$ cat src/rtl/memory_stage.sv
// memory_stage: pipeline memory stage with a 256x8 data memory and writeback register.
//
// Ports:
//   clk            - single clock, rising edge
//   reset          - asynchronous active-low reset; clears outputs, FSM and all memory words
//   ans_ex         - execute result: memory address on memory ops, writeback value otherwise
//   B_Bypass       - store data
//   mem_en_ex      - 1 = memory access this cycle
//   mem_rw_ex      - 1 = store, 0 = load (meaningful only with mem_en_ex)
//   mem_mux_sel_ex - 1 = a load writes back the memory data, 0 = writes back ans_ex
//   RW_ex          - destination register (0 = no writeback)
//   flag_ex        - execute flags {P,V,Z,C}
//   ans_mem        - registered writeback value
//   RW_mem         - registered destination register
//   flag_mem       - registered flags
//   stall_mem      - combinational; 1 = upstream must hold all inputs stable
//
// Configuration:
//   MEM_WAIT_EN - when defined, every memory access takes WAIT_CYCLES (0-7) extra
//                 cycles via an IDLE/BUSY FSM; when undefined, stall_mem is tied 0
//                 and every access commits on the next edge.
module memory_stage #(
    parameter int WAIT_CYCLES = 2
) (
    input  logic       clk,
    input  logic       reset,
    input  logic [7:0] ans_ex,
    input  logic [7:0] B_Bypass,
    input  logic       mem_en_ex,
    input  logic       mem_rw_ex,
    input  logic       mem_mux_sel_ex,
    input  logic [4:0] RW_ex,
    input  logic [3:0] flag_ex,
    output logic [7:0] ans_mem,
    output logic [4:0] RW_mem,
    output logic [3:0] flag_mem,
    output logic       stall_mem
);

    logic [7:0] mem_q [256];
    logic [7:0] ans_q, ans_d;
    logic [4:0] rw_q, rw_d;
    logic [3:0] flag_q, flag_d;
    logic [7:0] rd_data;
    logic       stall;
    logic       commit;

`ifdef MEM_WAIT_EN
    localparam logic [0:0] IDLE = 1'b0;
    localparam logic [0:0] BUSY = 1'b1;

    logic [0:0] state_q, state_d;
    logic [2:0] cnt_q, cnt_d;

    always_comb begin
        state_d = state_q;
        cnt_d   = cnt_q;
        stall   = 1'b0;
        if (state_q == IDLE) begin
            if (mem_en_ex && WAIT_CYCLES > 0) begin
                stall   = 1'b1;
                state_d = BUSY;
                cnt_d   = 3'(WAIT_CYCLES - 1);
            end
        end else if (cnt_q != 3'd0) begin
            stall = 1'b1;
            cnt_d = cnt_q - 3'd1;
        end else begin
            state_d = IDLE;
        end
    end

    always_ff @(posedge clk or negedge reset) begin
        if (!reset) begin
            state_q <= IDLE;
            cnt_q   <= 3'd0;
        end else begin
            state_q <= state_d;
            cnt_q   <= cnt_d;
        end
    end
`else
    assign stall = 1'b0;
`endif

    assign commit  = !stall;
    assign rd_data = mem_q[ans_ex];

    // A stalled cycle registers a bubble: no destination, value and flags held.
    always_comb begin
        ans_d  = ans_q;
        rw_d   = 5'd0;
        flag_d = flag_q;
        if (commit) begin
            ans_d  = (mem_en_ex && !mem_rw_ex && mem_mux_sel_ex) ? rd_data : ans_ex;
            rw_d   = RW_ex;
            flag_d = flag_ex;
        end
    end

    always_ff @(posedge clk or negedge reset) begin
        if (!reset) begin
            ans_q  <= 8'd0;
            rw_q   <= 5'd0;
            flag_q <= 4'd0;
            for (int i = 0; i < 256; i++) mem_q[i] <= 8'd0;
        end else begin
            ans_q  <= ans_d;
            rw_q   <= rw_d;
            flag_q <= flag_d;
            if (commit && mem_en_ex && mem_rw_ex) mem_q[ans_ex] <= B_Bypass;
        end
    end

    assign ans_mem   = ans_q;
    assign RW_mem    = rw_q;
    assign flag_mem  = flag_q;
    // Gated by reset so the stall output reads 0 while reset is held.
    assign stall_mem = stall & reset;

endmodule

$ cat config.mk
export PLATFORM = asap7
export DESIGN_NAME = memory_stage
export DESIGN_NICKNAME = d
export VERILOG_FILES = /design/src/rtl/memory_stage.sv
export SDC_FILE = /design/constraint.sdc
export NUM_CORES = 2
export LEC_CHECK = 0
export BUFFER_PORTS_ARGS = -buffer_cell BUFx2_ASAP7_75t_R
export CAP_MARGIN = 20
export CORE_ASPECT_RATIO = 1.5
export CORE_MARGIN = 1
export CORE_UTILIZATION = 55
export CORNER = BC
export DETAILED_ROUTE_END_ITERATION = 12
export MAX_ROUTING_LAYER = M5
export PLACE_DENSITY = 0.73
export SYNTH_ARGS = -nofsm -noshare
export SYNTH_HDL_FRONTEND = slang
export SYNTH_SLANG_ARGS = --single-unit
export TNS_END_PERCENT = 10
$ cat constraint.sdc
# times in ps, capacitances in fF
create_clock -name clk -period 345 [get_ports clk]
set_input_delay 34.5 -clock clk [delete_from_list [all_inputs] [get_ports clk]]
set_output_delay 34.5 -clock clk [all_outputs]
set_load 0.5 [all_outputs]
Yosys cells after proc, flatten, opt, wreduce, memory -nomap -nowiden
Index checks and enable logic that the tools add are counted.
{"block": "totals", "ff_bits": 2065, "latch_bits": 0, "ram_bits": 0, "mem_bits_ro": 0, "in_bits": 30, "output_inout_bits": 18, "word_cells": 274, "n_memories": 0}
{"block": "op_classes", "addsub": 0, "multipliers": 0, "div_mod_pow": 0, "n_lt_le_gt_ge": 2, "n_eq_ne": 0, "n_shift": 0, "n_mux": 7, "bitwise": 1, "reduce_logical": 5}
{"op": "$bwmux W2048", "count": 1}
{"op": "$bmux W8 S8", "count": 1}
{"op": "$demux W8 S8", "count": 1}
{"op": "$mux W8", "count": 4}
{"op": "$ge A9 B9 Y1 const B", "count": 1}
{"op": "$lt A9 B1 Y1 const B", "count": 1}
{"op": "$not A8 Y9", "count": 1}
{"op": "$logic_and A1 B1 Y1", "count": 4}
{"op": "$logic_not A1 Y1", "count": 1}

Longest topological paths before layout
{"block": "logic_depth", "depth_word": 6, "depth_mapped": 12, "mapped_depth_nobuf": 8}

Worst setup path after synthesis
No wires, ideal clock.
{"block": "synth_path", "kind": "input to register", "from": "input port ans_ex[1]", "to": "register mem_q[1924] (netlist name)", "setup_time_ps": 14.7, "arrival_time_ps": 248.9, "t_required_ps": 330.3, "slack_ps": 81.4, "cell_stages": 11, "n_path_buf": 6, "path_cell_list": "BUFx3 BUFx12f BUFx12f BUFx3 AND4x1 AND3x1 BUFx2 NAND2x1 BUFx2 NAND2x1 OA21x2"}
{"block": "synth_via", "elab_chain_len": 6, "elab_cells_between_ends": 7, "classes_between": "2 x order compare; 3 x mux; 1 x bitwise; 1 x reduce/logical"}
{"element": "from (decl)", "line": "27", "rtl": "input logic [7:0] ans_ex,"}
{"element": "$not A8 Y9 (not written as such) *", "line": "111", "rtl": "if (commit && mem_en_ex && mem_rw_ex) mem_q[ans_ex] <= B_Bypass;"}
{"element": "$ge A9 B9 Y1 (not written as such) / $lt A9 B1 Y1 (equally long branches)", "line": "111"}
{"element": "$logic_and A1 B1 Y1 (not written as such)", "line": "111"}
{"element": "$mux W8 (not written as such)", "line": "111"}
{"element": "$demux W8 S8 *", "line": "111"}
{"element": "$bwmux W2048 *", "line": "111"}
{"element": "to (signal, indexed assignment)", "line": "111"}
{"element": "to (decl)", "line": "40", "rtl": "logic [7:0] mem_q [256];"}
Mark *: on every way between the ends. The rest lies on a longest branch, timed or not.
A chain may end at the register's enable or synchronous reset.

Worst setup path in the final report
{"block": "layout_path", "from": "input port ans_ex[0]", "to": "register ans_q[4] (netlist: ans_mem[4])"}
{"block": "layout_via", "elab_chain_len": 5}
{"element": "$not A8 Y9 (not written as such)", "line": "87", "rtl": "assign rd_data = mem_q[ans_ex];"}
{"element": "$bmux W8 S8", "line": "87"}
{"element": "$mux W8 (not written as such) (2 in series)", "line": "87"}
{"element": "$mux W8", "line": "95", "rtl": "ans_d = (mem_en_ex && !mem_rw_ex && mem_mux_sel_ex) ? rd_data : ans_ex;"}
{"element": "via ans_d[4]", "line": "41", "rtl": "logic [7:0] ans_q, ans_d;"}
{"element": "to (signal assigned)", "line": "108", "rtl": "ans_q <= ans_d;"}
{"element": "to (decl)", "line": "41"}
The timed path passes the listed nets, and every way through them passes these cells. The select of a mux whose other input is x is not followed.

==> impl_metrics.env <==
export IMPL_htreeDepth=3
export IMPL_fin_skew_ps=14.7
export IMPL_intPower_mw=14.2
export IMPL_cts_root_buf="BUFx16f"
export IMPL_grt_usage_pct=20.4
export IMPL_final_antenna_net_count=0
export IMPL_overflow=0
export IMPL_ios=48
export IMPL_grt_pass1_wl_um=60600
export IMPL_maxCapViolCount=0
export IMPL_swShare_pct=27.0
export IMPL_routed_wl_um=41500
export IMPL_power_frac_clock_pct=39.7
export IMPL_synth_cell_types=34
export IMPL_first_pass_iters=5
export IMPL_cts_reportedPaths_clkPinSlew_ps=15
export IMPL_port_buffers=46
export IMPL_clk_latency_ps=98
export IMPL_synth_xor_area_share_pct=0
export IMPL_place_gp_congestion=0.677
export IMPL_crit_arrival_ps=368
export IMPL_rsz0062_at_grt="false"
export IMPL_die_area_sq_mm=0.00310
export IMPL_cp_max_fo=85
export IMPL_endpoint_kind="flop"
export IMPL_fp_coreArea_sq_mm=0.00287
export IMPL_route_vias_total=113000
export IMPL_ys_warn_count=1
export IMPL_final_min_clock_period_ps=288
export IMPL_synth_comb_area_leader="simple AND/OR/NAND/NOR gates"
export IMPL_leakage_nw=955
export IMPL_nFillCells=14300
export IMPL_timing_fmax_ghz=3.47
export IMPL_setup_viol=0
export IMPL_cts_sinks=2065
export IMPL_place_hpwl_um=27700
export IMPL_synth_simple_area_share_pct=21.9
export IMPL_areaGrowthSynthToFinish_pct=9.74
export IMPL_drive_gt1_share_pct=17.2
export IMPL_synth_area_sq_mm=0.00158
export IMPL_yosysSeqAreaShare_pct=49.5
export IMPL_cts_tree="done"
export IMPL_grt_pass1_vias=99300
export IMPL_initial_core_util_pct=55.1
export IMPL_grt_max_degree=86
export IMPL_cts_resized=0
export IMPL_drc_errors=0
export IMPL_synth_ff_latch_count=2065
export IMPL_peakVddDrop_uv=7170
export IMPL_fp_dieH_um=67.7
export IMPL_final_core_util_pct=60.5
export IMPL_drt_iter0_drc=3371
export IMPL_synthTopCellsByArea="DFFASRHQNx1 (49%), AO21x1 (11%), NOR2x1 (11%), OA211x2 (7.2%), NAND2x1 (6.0%)"
export IMPL_startpoint_type="input pin"
export IMPL_postSynthAreaPerCell_sq_um=0.139
export IMPL_criticalPathCategory="input pin to flop"
export IMPL_fin_nets=13200
export IMPL_hold_violations=0
export IMPL_power_density_mw_per_mm2=11200
export IMPL_comb_power_share_pct=14.7
export IMPL_finalCritPeriodShare_pct=83.5
export IMPL_worst_pin_slew_ps=261
export IMPL_hp_class="input pin to async pin"
export IMPL_fin_tns_setup_ps=0
export IMPL_layout_commonest_cell="AO21x1"
export IMPL_final_max_slew_viol_count=0
export IMPL_cts_setup_buffers=0
export IMPL_synth_adder_area_share_pct=0
export IMPL_synth_top_area_share_pct=49.5
export IMPL_worstPathRequired_ps=425
export IMPL_dieWidth_um=45.8
export IMPL_wire_per_inst_um=2.99
export IMPL_seq_power_share_pct=45.6
export IMPL_cts_made_buffers=98
export IMPL_synthCells=11400
export IMPL_status="finished, final reports clean"
export IMPL_n_antenna_cell=0
export IMPL_synth_compound_gate_area_share_pct=20.7
export IMPL_relSlewSlack_pct=18.5
export IMPL_row_count=243
export IMPL_layout_common_cells="AO21x1 (2070), DFFASRHQNx1 (2065), TIEHIx1 (2065), NOR2x1 (2050), NAND2x1 (1080)"
export IMPL_net_switching_power_mw=5.25
export IMPL_synth_top_cell_by_area="DFFASRHQNx1"
export IMPL_viasPerCell=8.15
export IMPL_cts_path_max_buffers=3
## cells in the mapped netlist, drive strengths merged
cell	n
NOR2	2056
OA21	98
OR3	319
AO222	6
BUF	1040
AO32	8
OR2	39
AO211	1
AND2	141
OR4	15
DFFASRHQN	2065
NAND2	1080
AO221	3
TIEHI	1
OAI21	30
OA33	104
AO21	2070
TIELO	1
AO33	8
AO22	2
OR5	2
AND3	238
AND4	32
INV	1010
AND5	2
OA211	980
OA22	1
## worst max-delay path, stage by stage
cell and delay (ps):
BUFx6f 17, BUFx6f 25, OA211x2 78, OA33x2 32, AO21x1 22, AND4x1 14, AO22x1 25, OR3x1 24
OA21x2 13
## flip-flops by register name (all words and copies together), names as in the netlist
| register | cells |
|---|---|
| mem_q | 2048 |
| ans_mem | 8 |
| flag_mem | 4 |
| RW_mem | 5 |
## layout make-up
cell class / count / area (sq um) / share of cell area (%)
clock buffers: 136 / 49.9 / 2.88
clock inverters: 44 / 5.16 / 0.297
inverters: 1010 / 44.3 / 2.55
multi-input cells: 7235 / 675 / 38.9
flip-flops and latches: 2065 / 783 / 45.1
well taps: 608 / 17.7 / 1.02
tie cells: 2066 / 90.4 / 5.20
repair buffers: 716 / 71.1 / 4.09
## logic make-up after synthesis
| group | Yosys count |
|---|---|
| and+or+nand+nor | 3924 |
| AOI/OAI and AO/OA | 3311 |
| DFF | 2065 |
| buffers and inverters | 2050 |
| other | 2 |
## power groups by stage
stage | combinational, mW | sequential, mW | clock, mW
floorplan | 2.19 | 9.02 | 0
global placement | 2.74 | 9.05 | 0
detailed placement | 2.76 | 9.06 | 0
CTS | 2.81 | 8.86 | 7.74
global route | 2.96 | 8.87 | 7.98
finish | 2.86 | 8.86 | 7.72
## metrics by stage
step / cells / hold WS, ps / total power [mW] / area (sq um) / setup slack, ps
after floorplan: 13400 / 17.6 / 11.2 / 1670 / 81.4
after global placement: 13600 / 35.6 / 11.8 / 1670 / 7.29
after detailed placement: 13600 / 35.6 / 11.8 / 1670 / 5.82
after CTS: 13900 / 0.725 / 19.4 / 1740 / 94.5
after global routing: 13900 / 17.7 / 19.8 / 1740 / 73.2
final: 13900 / 17.3 / 19.4 / 1740 / 57.0
## per-layer routing
layer / vias to the layer above / track usage [%] / wire, um
M1: 39000 / - / -
M4: 532 / 4.52 / 6610
M6: 0 / - / 0
M5: 0 / 2.72 / 1090
M7: - / - / 0
M3: 9543 / 34.0 / 21500
M2: 64100 / 35.5 / 12300
## what timing repair did
action,in CTS,in global routing
endpoints found under the hold margin,774,0
endpoints found under the setup margin,0,0
hold buffers,119,0
## worst paths after layout
kind / from / end / slack (ps) / cells past startpoint
max in group asynchronous: reset / mem_q[1618]$_DFFE_PN0P_ / 180 / 6
max: ans_ex[0] / ans_mem[4]$_DFF_PN0_ / 57 / 9
max reg2reg: mem_q[1954]$_DFFE_PN0P_ / ans_mem[2]$_DFF_PN0_ / 94 / 8
min: reset / mem_q[442]$_DFFE_PN0P_ / 17 / 5
min in group clk: B_Bypass[7] / mem_q[487]$_DFFE_PN0P_ / 27 / 4
min reg2reg: mem_q[54]$_DFFE_PN0P_ / mem_q[54]$_DFFE_PN0P_ / 49 / 2
No activity file was read; power rests on OpenSTA's default activity.
